<file path="config.mk">
export PLATFORM = ihp-sg13g2
export DESIGN_NAME = bit_serializer
export DESIGN_NICKNAME = d
export VERILOG_FILES = /design/src/rtl/bit_serializer.sv
export SDC_FILE = /design/constraint.sdc
export NUM_CORES = 1
export LEC_CHECK = 0
export BUFFER_PORTS_ARGS = -buffer_cell sg13g2_buf_2
export CELL_PAD_IN_SITES_DETAIL_PLACEMENT = 0
export CELL_PAD_IN_SITES_GLOBAL_PLACEMENT = 2
export CORE_AREA = 20 20 97 100
export DETAILED_ROUTE_END_ITERATION = 16
export DIE_AREA = 0 0 117 120
export GPL_TIMING_DRIVEN = 0
export PLACE_DENSITY_LB_ADDON = 0.1
export SYNTH_ARGS = -nofsm -noshare
export SYNTH_HDL_FRONTEND = slang
export SYNTH_SLANG_ARGS = --single-unit
</file>
<file path="constraint.sdc">
create_clock -name clk -period 0.94 [get_ports clk]
set_input_delay 0.094 -clock clk [delete_from_list [all_inputs] [get_ports clk]]
set_output_delay 0.094 -clock clk [all_outputs]
set_load 0.01 [all_outputs]
</file>
<file path="src/rtl/bit_serializer.sv">
// bit_serializer: parallel-to-serial shifter with a one-word hold buffer so consecutive
// frames leave dout_valid high with no idle cycle between them.
module bit_serializer #(
    parameter int WIDTH     = 8,
    parameter bit MSB_FIRST = 1'b1,
    parameter bit IDLE_BIT  = 1'b0
) (
    input  logic             clk,
    input  logic             rst,
    input  logic [WIDTH-1:0] in_data,
    input  logic             in_valid,
    output logic             in_ready,
    input  logic             ser_en,
    output logic             dout,
    output logic             dout_valid,
    output logic             frame_done,
    output logic             busy
);
    localparam int CW = $clog2(WIDTH);
    localparam logic [CW-1:0] LAST = CW'(WIDTH - 1);

    typedef enum logic {IDLE, SHIFT} state_t;

    state_t           state;
    logic [WIDTH-1:0] hold_reg;
    logic [WIDTH-1:0] sreg;
    logic [WIDTH-1:0] sreg_next;
    logic             hold_full;
    logic [CW-1:0]    bit_cnt;
    logic             accept;
    logic             last_edge;
    logic             load;

    function automatic logic head(input logic [WIDTH-1:0] w);
        return MSB_FIRST ? w[WIDTH-1] : w[0];
    endfunction

    assign in_ready  = !hold_full && !rst;
    assign accept    = in_valid && in_ready;
    assign sreg_next = MSB_FIRST ? {sreg[WIDTH-2:0], 1'b0} : {1'b0, sreg[WIDTH-1:1]};
    assign last_edge = (state == SHIFT) && ser_en && (bit_cnt == LAST);
    // A held word starts immediately from IDLE, or replaces the finishing frame on its last edge.
    assign load      = hold_full && ((state == IDLE) || last_edge);
    assign busy      = (state == SHIFT) || hold_full;

    always_ff @(posedge clk) begin
        if (rst) begin
            state      <= IDLE;
            hold_reg   <= '0;
            hold_full  <= 1'b0;
            sreg       <= '0;
            bit_cnt    <= '0;
            frame_done <= 1'b0;
            dout       <= IDLE_BIT;
            dout_valid <= 1'b0;
        end else begin
            frame_done <= last_edge;
            if (accept) begin
                hold_reg  <= in_data;
                hold_full <= 1'b1;
            end
            if (load) begin
                sreg       <= hold_reg;
                hold_full  <= 1'b0;
                bit_cnt    <= '0;
                state      <= SHIFT;
                dout       <= head(hold_reg);
                dout_valid <= 1'b1;
            end else if (last_edge) begin
                state      <= IDLE;
                dout       <= IDLE_BIT;
                dout_valid <= 1'b0;
            end else if (state == SHIFT && ser_en) begin
                sreg    <= sreg_next;
                bit_cnt <= bit_cnt + CW'(1);
                dout    <= head(sreg_next);
            end
        end
    end
endmodule

</file>
# ---- Word-level counts from Yosys, hierarchy flattened
# Cells that the tools add are included.
dict set report totals {
  regBits 22
  latch_bits 0
  ram_bits 0
  rom_bits 0
  input_bits 12
  out_inout_bits 5
  elab_cells 35
  mem_count 0
}
dict set report classes {
  addsub 1
  mul 0
  n_div 0
  order_cmp 0
  eq_ne 2
  n_shift 0
  n_mux 8
  bitwise 2
  reduce_logical 15
}
# cell n
set op_table {}
lappend op_table {{two-way mux 7 bit} 3}
lappend op_table {{logical AND 1 bit} 5}
lappend op_table {{two-way mux 1 bit} 5}
lappend op_table {{AND reduction 2 bit} 2}
lappend op_table {{nonzero test 2 bit} 2}
lappend op_table {{adder 3 x 1 -> 3 bit (second input constant)} 1}
lappend op_table {{equality test 3 bit (second input constant)} 1}
lappend op_table {{nonzero test 3 bit} 1}
lappend op_table {{logical NOT 1 bit} 2}
lappend op_table {{logical OR 1 bit} 2}
lappend op_table {{inequality test 2 x 1 -> 1 bit (second input constant)} 1}
lappend op_table {{NOT 1 bit} 2}
lappend op_table {{OR reduction 2 bit} 1}

# ---- Depth between registers and ports, before layout
# Gate-level depths: netlist of run 1.
dict set report logic_depth {
  depth_word 6
  mapped_depth 5
  ltp_nobuf 4
}

# ---- Least setup slack after synthesis of run 1
# Ideal clock, no wire load.
dict set report synth_timing {
  kind {flip-flop to flip-flop}
  start {reg bit_cnt[0]}
  end {reg sreg[1]}
  setup_time_ns 0.130
  t_arrival_ns 0.761
  required_ns 0.810
  setup_slack_ns 0.050
  stages_incl_launch_ff 6
  n_path_buf 1
  synth_period_minus_slack_ns 0.890
  path_cell_list {dfrbpq_1 -> nand4_1 -> a21oi_2 -> buf_8 -> a221oi_1 -> nor3_1}
}
dict set report synth_via {
  elab_chain_cells 6
  elab_cells_between_ends 8
  cone_classes {2 x eq/ne; 1 x mux; 5 x reduce/logical}
}
# item line
set synth_rtl {}
lappend synth_rtl {{from (decl)} 29} ;# logic [CW-1:0] bit_cnt;
lappend synth_rtl {{from (signal assigned)} 75} ;# bit_cnt <= bit_cnt + CW'(1);
lappend synth_rtl {{equality test 3 bit *} 41} ;# assign last_edge = (state == SHIFT) && ser_en && (bit_cnt == LAST);
lappend synth_rtl {{logical AND 1 bit *} 41}
lappend synth_rtl {{logical OR 1 bit} 43} ;# assign load = hold_full && ((state == IDLE) || last_edge);
lappend synth_rtl {{logical AND 1 bit} 43}
lappend synth_rtl {{inequality test 2 x 1 -> 1 bit (no source line) / nonzero test 2 bit (equally long branches)} --}
lappend synth_rtl {{AND reduction 2 bit (no source line)} --}
lappend synth_rtl {{to (signal assigned)} 63} ;# sreg <= hold_reg;
lappend synth_rtl {{to (signal assigned)} 74} ;# sreg <= sreg_next;
lappend synth_rtl {{to (decl)} 26} ;# logic [WIDTH-1:0] sreg;
# Every way passes the cells marked *; elsewhere a longest branch is shown, timed or not.
# A chain may end at the register's enable or synchronous reset.

# ---- Final worst setup path of run 1
dict set report layout_timing {
  start {reg bit_cnt[2]}
  end {reg sreg[2]}
}
# Same word-level chain as after synthesis.

==> results of run 1 <==
==> worst reg2reg max path, stage delays in order, from the launching register on <==
cell and delay, ps:
dfrbpq_2 200, nand4_1 180, a21oi_2 120, buf_8 100
buf_16 70, buf_16 70, a221oi_1 40, nor3_1 80
==> cell families after synthesis <==
| logic type | after synthesis | synth area share [%] |
|---|---|---|
| other | 1 | 0.372 |
| buffers and inverters | 7 | 5.31 |
| flip-flops | 22 | 55.3 |
| multiplexers | 1 | 0.931 |
| AND/OR/NAND/NOR | 60 | 26.4 |
| AO/OA/AOI/OAI | 21 | 11.7 |
==> cell type report <==
class / count / area [um^2] / share of cell area (%)
sequential: 22 / 1090 / 41.3
multi-input combinational: 82 / 793 / 30.2
timing repair buffer: 37 / 403 / 15.3
tie: 22 / 160 / 6.07
buffer: 4 / 90.7 / 3.45
clock buffer: 5 / 72.6 / 2.76
inverter: 2 / 12.7 / 0.483
clock inverter: 2 / 10.9 / 0.414
==> layer usage <==
metal | vias to the layer above | wire length, um | track usage (%)
Metal1 | 509 | - | -
Metal4 | 0 | 65 | 0
Metal5 | - | 0 | 0
Metal2 | 379 | 2240 | 11.6
Metal3 | 13 | 1580 | 6.02
==> power by group through the flow <==
stage / Clock [mW] / Sequential (mW) / Combinational, mW
after global routing: 0.473 / 1.35 / 0.239
final: 0.417 / 1.35 / 0.213
after floorplan: 0 / 1.36 / 0.100
after CTS: 0.434 / 1.35 / 0.204
after detailed placement: 0 / 1.36 / 0.162
after global placement: 0 / 1.36 / 0.152
==> per-stage QoR <==
| step | setup slack [ps] | util, % | instance area (um^2) | TNS [ps] | cells |
|---|---|---|---|---|---|
| 2_1_floorplan | 49.5 | - | 2100 | 0 | 133 |
| 3_3_place_gp | -165 | 38.7 | 2250 | -1380 | 149 |
| 3_5_place_dp | -427 | 39.6 | 2300 | -3660 | 156 |
| 4_1_cts | -52.7 | 44.0 | 2560 | -347 | 173 |
| 5_1_grt | -143 | 45.3 | 2630 | -1010 | 176 |
| 6_report | -40.3 | 45.3 | 2630 | -260 | 176 |
==> cells in the final DEF, fill, tap and decap left out, drive strengths merged <==
cell type / count
a21oi: 14
a221oi: 6
and2: 9
and4: 1
buf: 46
dfrbpq: 22
inv: 4
mux2: 1
nand2: 20
nand3: 1
nand3b: 1
nand4: 1
nor2: 7
nor2b: 8
nor3: 9
nor4: 2
o21ai: 1
or2: 1
tiehi: 22
==> how the worst max path moves through the flow <==
stage | endpoint | depth (start not counted) | from | slack (ps)
after global routing | sreg[1]$_SDFFE_PP0P_ | 7 | bit_cnt[2]$_SDFFE_PP0P_ | -140
after CTS | sreg[2]$_SDFFE_PP0P_ | 7 | bit_cnt[2]$_SDFFE_PP0P_ | -50
after detailed placement | sreg[2]$_SDFFE_PP0P_ | 7 | bit_cnt[0]$_SDFFE_PP0P_ | -430
after floorplan | sreg[1]$_SDFFE_PP0P_ | 5 | bit_cnt[0]$_SDFFE_PP0P_ | 50
after global placement | sreg[2]$_SDFFE_PP0P_ | 5 | bit_cnt[0]$_SDFFE_PP0P_ | -160
final | sreg[2]$_SDFFE_PP0P_ | 7 | bit_cnt[2]$_SDFFE_PP0P_ | -40
==> what timing repair did <==
action                                  in CTS  in global routing
gates resized for setup                     21                  9
endpoints found under the setup margin      11                 19
setup buffers                               12                  3
pin swaps                                   13                  3
gates cloned                                 0                  0
==> reports/qor.csv, run 1 <==
metric,value,unit
status,finished with violations,
violations,negative setup slack,
setup_viol,8,
die_h,120,um
holdPathEnd,hold_reg[2]$_SDFFE_PP0P_,
report.final.slew_viol_count,0,
max_stage_delay,200,ps
avgRoutedWirePerCell,22.1,um
clk_pin_slew,40,ps
cts_tree,done,
p_switching,333,uW
crit_top_cell,buf_16,
n_antenna_cell,0,
yosys.area.top_type,dfrbpq_1,
cts_root_buf,buf_4,
crit_buf_inv,3,
die-area,14000,um^2
fin_ws,-40.3,ps
fillers,374,
drcViolationCount,0,
cp_cell_sequence,nand4_1 > a21oi_2 > buf_8 > buf_16 > buf_16 > a221oi_1 > nor3_1,
largest_reg_flops,8,
cp_top_family,simple AND/OR/NAND/NOR gates,
timing.rr.start,bit_cnt[2]$_SDFFE_PP0P_,
worst_slew_pin_slew,218,ps
gr-total-overflow,0,
synth_common_cells,"22 x dfrbpq_1, 19 x nand2_1, 13 x a21oi_1, 9 x and2_1, 9 x nor3_1",
r2r_end,sreg[2]$_SDFFE_PP0P_,
finalCritPeriodShare,104,%
p_int,1.64,mW
clk_path_buf_depth,2,
holdPathStages,3,
cp-start-kind,flip-flop,
rows,20,
crit_path_max_fanout,8,
place.port_buffers,16,
crit_type,flip-flop to flip-flop,
avgSynthCellArea,17.4,um^2
core,5810,um^2
skew,2.43,ps
first_iter_violations,41,
nets,188,
gp_congestion,0.473,
maxSlewHeadroom,91.3,%
die_w,117,um
reg2reg_slack,-40,ps
dr.pass1.iters,4,
synthesis.area,1950,um^2
peakVddDrop,0.00487,V
ys_seq_area_share,55.3,%
yosysWarnings,1,
drv_fanout,0,
yosysTopAreaCellShare,55.3,%
taps,0,
synth_seq_cells,22,
grt_pass1_vias,954,
numCtsBuffers,5,
ant_nets,0,
dp_hpwl,2770,um
rsz0062_at_grt,true,
clk_latency,190,ps
ff2ff_path_depth,7,
via_count,901,
power_density,752,nW/um^2
initial_core_util,33.6,%
synthFlopType,dfrbpq_1,
crit_path_end_kind,flip-flop,
grt_first_pass_wirelength,6180,um
arrival,1050,ps
drt_wl_total,3880,um
grt_start_max_net_pins,9,
ctsHtreeMaxLevel,2,
sw_frac_of_total,16.8,%
hold_start,in_data[2],
yosysUniqueCellTypes,23,
max-cap-violations,0,
ios,17,
hold_path_class,input port to flip-flop,
clock_power_share,21.1,%
yosys-top-cells-area,"dfrbpq_1 55%, nand2_1 7.1%, a21oi_1 6.1%",
numClockSinks,22,
layout-drive-gt1-share,26.1,%
period_minus_slack,980,ps
clock.fmax,1020,MHz
whs,62.5,ps
p_leak,208,nW
grt_antenna_before_repair,0,
comb_power_share,10.8,%
finalHoldViolCount,0,
area_growth,34.9,%
cts_hold_buf,0,
finalPower,1.98,mW
synth_most_common_cell,dfrbpq_1,
via_per_inst,5.12,
syn_inst,112,
required,1010,ps
p_seq_share,68.1,%
crit_path_top_delay_cell,dfrbpq_2,
grt_util_all_layers,4.19,%
(Power assumes the default switching activity.)
==> inputs of run 2 (changes only) <==
--- a/config.mk
+++ b/config.mk
@@ -5,8 +5,9 @@
 export SDC_FILE = /design/constraint.sdc
 export NUM_CORES = 1
 export LEC_CHECK = 0
+export ABC_CLOCK_PERIOD_IN_PS = 940
 export BUFFER_PORTS_ARGS = -buffer_cell sg13g2_buf_2
-export CELL_PAD_IN_SITES_DETAIL_PLACEMENT = 0
+export CELL_PAD_IN_SITES_DETAIL_PLACEMENT = 2
 export CELL_PAD_IN_SITES_GLOBAL_PLACEMENT = 2
 export CORE_AREA = 20 20 97 100
 export DETAILED_ROUTE_END_ITERATION = 16
==> run 2 against run 1 <==
  * Routed wire length is 16% higher
  * Sequential share of layout area is 0.95 points lower
  * Global-route usage is 0.50 points higher
  * Register-to-register slack worse by 50 ps
  * Combinational power is 4% higher
  * Largest power group unchanged
  * Clock power is 1% lower
  * Non-clock buffer count is 9 higher
  * Sequential power hardly changed
  * The run still ends with negative setup slack unresolved
  * Worst setup slack worse by 53 ps
  * Final cell count is 5.1% higher
  * Hold slack better by 1.1 ps
==> reports/qor.csv, run 2 (synthesis gave the netlist of run 1 again) <==
metric,value,unit,change
grt_start_max_net_pins,9,,unchanged
peakVddDrop,0.00583,V,+20%
violations,negative setup slack,,
clock.fmax,967,MHz,-5.2%
max-cap-violations,0,,unchanged
multi_input_area,797,um^2,+0.46%
regArea,1090,um^2,unchanged
arrival,1090,ps,+40 ps
first_iter_violations,42,,+2.4%
grt_antenna_before_repair,0,,unchanged
die_h,120,um,unchanged
die-area,14000,um^2,unchanged
clk_path_buf_depth,2,,unchanged
drv_fanout,0,,unchanged
layout-drive-gt1-share,25.4,%,-0.73 points
rsz0062_at_grt,true,,
crit_path_top_delay_cell,dfrbpq_2,,
cts_tree,done,,
fillers,381,,+1.9%
crit_top_cell,buf_16,,
drt-metal2-wl,2740,um,+23%
dr.pass1.iters,4,,unchanged
area_growth,38.1,%,
setup_viol,11,,+3
n_antenna_cell,0,,unchanged
hold_path_class,input port to flip-flop,,
finalPower,1.98,mW,+0.16%
finalHoldViolCount,0,,unchanged
core,5810,um^2,unchanged
gp_congestion,0.473,,unchanged
clk_pin_slew,40,ps,about the same
rows,20,,unchanged
grt_util_all_layers,4.69,%,+0.50 points
status,finished with violations,,
dr_wl_metal4,33,um,-49%
r2r_end,sreg[6]$_SDFFE_PP0P_,,
ff2ff_path_depth,7,,unchanged
ctsHtreeMaxLevel,2,,unchanged
power_density,736,nW/um^2,-2.1%
cp-startpoint,bit_cnt[1]$_SDFFE_PP0P_,,
cp_cell_sequence,nand4_1 > a21oi_2 > buf_8 > buf_16 > buf_16 > a221oi_1 > nor3_1,,
p_leak,206,nW,-1.1%
numCtsBuffers,5,,unchanged
die_w,117,um,unchanged
tns,-698,ps,-438 ps
crit_path_max_fanout,8,,unchanged
via_count,987,,+9.5%
nets,197,,+4.8%
place.port_buffers,16,,unchanged
maxSlewHeadroom,91.3,%,about the same
crit_path_end_kind,flip-flop,,
finalCritPeriodShare,110,%,+5.7 points
crit_type,flip-flop to flip-flop,,
max_stage_delay,190,ps,about the same
whs,63.7,ps,+1.13 ps
grt_pass1_vias,1066,,+12%
layout_common_cells,"22 x buf_1, 22 x tiehi, 19 x nand2_1, 19 x buf_2, 17 x dfrbpq_1",,
fin_ws,-93.6,ps,-53.3 ps
period_minus_slack,1030,ps,+53.3 ps
reg2reg_slack,-90,ps,-50 ps
ant_nets,0,,unchanged
gr-total-overflow,0,,unchanged
avgRoutedWirePerCell,24.4,um,+11%
dp_hpwl,3040,um,+9.7%
timing.rr.start,bit_cnt[1]$_SDFFE_PP0P_,,
drt_wl_total,4520,um,+16%
worst_slew_pin_slew,218,ps,+0.0100 ps
skew,2.49,ps,+0.0680 ps
ios,17,,unchanged
taps,0,,unchanged
cp-endpoint,sreg[6]$_SDFFE_PP0P_,,
initial_core_util,33.6,%,unchanged
grt_first_pass_wirelength,7030,um,+14%
cp-start-kind,flip-flop,,
clk_latency,190,ps,about the same
dr_wl_metal3,1740,um,+10%
numClockSinks,22,,unchanged
via_per_inst,5.34,,+4.2%
place_ws,-438,ps,-11.2 ps
report.final.slew_viol_count,0,,unchanged
cts_root_buf,buf_4,,
largest_reg_flops,8,,unchanged
required,1000,ps,about the same
drcViolationCount,0,,unchanged
[run 2: critical path: cells and delay by family (launching register included)]
family | cells | cell delay [ps]
buffers and inverters | 3 | 240
AOI/OAI and AO/OA | 2 | 180
DFF | 1 | 190
and+or+nand+nor | 2 | 280
[run 2: area by class of cell]
class	instances	area share, %
buffer	4	3.37
clock buffer	5	2.70
clock inverter	2	0.405
inverter	2	0.472
multi-input combinational	82	29.6
sequential	22	40.4
tie	22	5.93
timing repair buffer	46	17.1
[run 2: metal layers]
metal   global-route usage [%]  up-vias  part of all wire [%]
Metal3                    6.30        8                    39
Metal4                       0        0                  0.73
Metal5                       0        -                     0
Metal2                    13.5      446                    61
Metal1                       -      533                     -
[run 2: worst min-delay path by stage]
stage               slack [ps]  cells after the start       start                  endpoint
floorplan                  150                      1         rst      sreg[1]$_SDFFE_PP0P_
global placement           260                      3  in_data[6]  hold_reg[6]$_SDFFE_PP0P_
detailed placement         270                      3  in_data[5]  hold_reg[5]$_SDFFE_PP0P_
CTS                         60                      3  in_data[5]  hold_reg[5]$_SDFFE_PP0P_
global route                60                      3  in_data[5]  hold_reg[5]$_SDFFE_PP0P_
finish                      60                      3  in_data[5]  hold_reg[5]$_SDFFE_PP0P_
[run 2: power breakdown]
group	switching (mW)	total, mW	internal, mW
Combinational	0.108	0.221	0.113
Sequential	0.0195	1.35	1.33
Clock	0.210	0.412	0.202
[run 2: per-stage QoR]
stage          cells  util [%]  area, um^2
2_1_floorplan    133         -        2100
3_3_place_gp     149      38.7        2250
3_5_place_dp     156      39.6        2300
4_1_cts          179      44.8        2600
5_1_grt          185      46.3        2690
6_report         185      46.3        2690
[run 2: repair_timing]
| item | CTS | global route |
|---|---|---|
| setup buffers | 17 | 6 |
| hold buffers | 0 | 0 |
| resized for setup | 22 | 7 |
| setup endpoints to repair | 11 | 17 |
| pin swaps | 13 | 8 |
==> inputs of run 3 (changes only) <==
--- a/config.mk
+++ b/config.mk
@@ -13,6 +13,7 @@
 export DETAILED_ROUTE_END_ITERATION = 16
 export DIE_AREA = 0 0 117 120
 export GPL_TIMING_DRIVEN = 0
+export HOLD_SLACK_MARGIN = 0.06
 export PLACE_DENSITY_LB_ADDON = 0.1
 export SYNTH_ARGS = -nofsm -noshare
 export SYNTH_HDL_FRONTEND = slang
==> constraint.sdc (replaced) <==
create_clock -name clk -period 0.94 [get_ports clk]
set_input_delay 0.047 -clock clk [delete_from_list [all_inputs] [get_ports clk]]
set_output_delay 0.047 -clock clk [all_outputs]
set_load 0.01 [all_outputs]
==> run 3 against run 2 <==
  * Combinational power rose by 10%
  * First-iteration DRC count shrank 4.8%
  * Sequential power about the same
  * Fmax decreased by 0.66%
  * Largest cell class unchanged
  * Register-to-register slack hardly changed
  * Hold slack about the same
  * Highest routed layer unchanged
  * Sequential share of layout area decreased by 2.1 points
  * Critical path depth unchanged
  * The run still ends with negative setup slack unresolved
==> reports/qor.csv, run 3 (synthesis gave the netlist of run 1 again) <==
metric,value,unit,change
cp_top_family,simple AND/OR/NAND/NOR gates,,
initial_core_util,33.6,%,unchanged
layout.cells.non_filler,194,,+4.9%
crit_path_top_delay_cell,dfrbpq_2,,
avgRoutedWirePerCell,23.8,um,-2.6%
crit_top_cell,buf_16,,
crit_type,flip-flop to flip-flop,,
numClockSinks,22,,unchanged
ctsHtreeMaxLevel,2,,unchanged
fillers,369,,-3.1%
rows,20,,unchanged
grt_pass1_vias,1093,,+2.5%
skew,2.06,ps,-0.433 ps
finalHoldViolCount,0,,unchanged
drv_fanout,0,,unchanged
via_per_inst,5.24,,-1.7%
r2r_end,sreg[1]$_SDFFE_PP0P_,,
drt_wl_total,4620,um,+2.2%
core,5810,um^2,unchanged
placed_cells,156,,unchanged
die-area,14000,um^2,unchanged
status,finished with violations,,
peakVddDrop,0.00586,V,+0.46%
gp_congestion,0.473,,unchanged
grt_first_pass_wirelength,7140,um,+1.6%
tns,-716,ps,-17.2 ps
reg2reg_slack,-100,ps,about the same
max-cap-violations,0,,unchanged
dr.pass1.iters,4,,unchanged
period_minus_slack,1040,ps,+6.87 ps
timing.rr.start,bit_cnt[1]$_SDFFE_PP0P_,,
worst_slew_pin_slew,218,ps,-0.559 ps
first_iter_violations,40,,-4.8%
fin_util,48.9,%,+2.5 points
numCtsBuffers,5,,unchanged
report.final.slew_viol_count,0,,unchanged
p_leak,201,nW,-2.5%
gr-total-overflow,0,,unchanged
drcViolationCount,0,,unchanged
setup_viol,11,,unchanged
clk_path_buf_depth,2,,unchanged
dp_hpwl,3040,um,unchanged
grt_antenna_before_repair,0,,unchanged
max_stage_delay,190,ps,about the same
die_w,117,um,unchanged
place.port_buffers,16,,unchanged
layout_common_cells,"22 x buf_1, 22 x tiehi, 19 x nand2_1, 19 x buf_2, 17 x dfrbpq_1",,
via_count,1017,,+3.0%
crit_path_max_fanout,8,,unchanged
fin_ws,-100,ps,-6.87 ps
multi_input_area,797,um^2,unchanged
clk_pin_slew,40,ps,about the same
clock.fmax,961,MHz,-0.66%
crit_buf_inv,3,,unchanged
ff2ff_path_depth,7,,unchanged
rsz0062_at_grt,true,,
grt_util_all_layers,4.74,%,+0.044 points
hold_path_class,input port to flip-flop,,
cp-start-kind,flip-flop,,
hold_start,rst,,
holdPathStages,2,,-1
largest_reg_flops,8,,unchanged
die_h,120,um,unchanged
violations,negative setup slack,,
regArea,1090,um^2,unchanged
required,1000,ps,about the same
cts_tree,done,,
n_antenna_cell,0,,unchanged
arrival,1100,ps,about the same
power_density,707,nW/um^2,-4.0%
taps,0,,unchanged
clk_latency,190,ps,about the same
finalCritPeriodShare,111,%,+0.73 points
ant_nets,0,,unchanged
layout-drive-gt1-share,24.2,%,-1.2 points
area_growth,45.6,%,
holdPathEnd,sreg[1]$_SDFFE_PP0P_,,
nets,206,,+4.6%
grt_start_max_net_pins,9,,unchanged
cp_cell_sequence,nand4_1 > a21oi_2 > buf_8 > buf_16 > buf_16 > a221oi_1 > nor3_2,,
ios,17,,unchanged
crit_path_end_kind,flip-flop,,
cts_root_buf,buf_4,,
maxSlewHeadroom,91.3,%,about the same
-- run 3: changes by cell type in the layout (fill, tap and decap cells not counted) --
| cell | previous run | this run |
|---|---|---|
| dlygate4sd3_1 | 0 | 9 |
-- run 3: metal layers --
layer | vias up | global-route usage [%] | wire (um)
Metal3 | 12 | 6.25 | 1750
Metal4 | 0 | 0 | 32
Metal5 | - | 0 | 0
Metal1 | 552 | - | -
Metal2 | 453 | 13.8 | 2840
-- run 3: area by class of cell --
| class | instances | share of cell area [%] |
|---|---|---|
| plain buffers | 4 | 3.20 |
| clock buffers | 5 | 2.56 |
| clock inverters | 2 | 0.384 |
| inverters | 2 | 0.448 |
| multi-input cells | 82 | 28.1 |
| flip-flops and latches | 22 | 38.3 |
| tie cells | 22 | 5.63 |
| repair buffers | 55 | 21.4 |
-- run 3: how the worst max path moves through the flow --
stage	startpoint	endpoint	slack, ps	cells after the start
2_1_floorplan	bit_cnt[0]$_SDFFE_PP0P_	sreg[1]$_SDFFE_PP0P_	50	5
3_3_place_gp	bit_cnt[0]$_SDFFE_PP0P_	sreg[2]$_SDFFE_PP0P_	-160	5
3_5_place_dp	bit_cnt[0]$_SDFFE_PP0P_	sreg[6]$_SDFFE_PP0P_	-440	7
4_1_cts	bit_cnt[1]$_SDFFE_PP0P_	sreg[1]$_SDFFE_PP0P_	-110	7
5_1_grt	bit_cnt[1]$_SDFFE_PP0P_	sreg[1]$_SDFFE_PP0P_	-170	7
6_report	bit_cnt[1]$_SDFFE_PP0P_	sreg[1]$_SDFFE_PP0P_	-100	7
-- run 3: where the power goes --
group / internal [mW] / switching [mW]
Combinational: 0.133 / 0.111
Clock: 0.202 / 0.211
Sequential: 1.33 / 0.0196
-- run 3: what timing repair did --
item,CTS,global route
pin swaps,13,8
endpoints found under the hold margin,9,0
gates resized for setup,22,7
hold buffers,9,0
setup endpoints to repair,11,18
setup buffers,17,6
-- run 3: through the flow --
step                total power, mW  setup slack [ps]  hold slack (ps)  cell area (um^2)
detailed placement             1.53              -438              218              2300
finish                         2.01              -100             63.9              2840
global route                   2.07              -167             63.3              2840
CTS                            2.00              -112             64.2              2750
floorplan                      1.46              49.5              106              2100
global placement               1.51              -165              217              2250
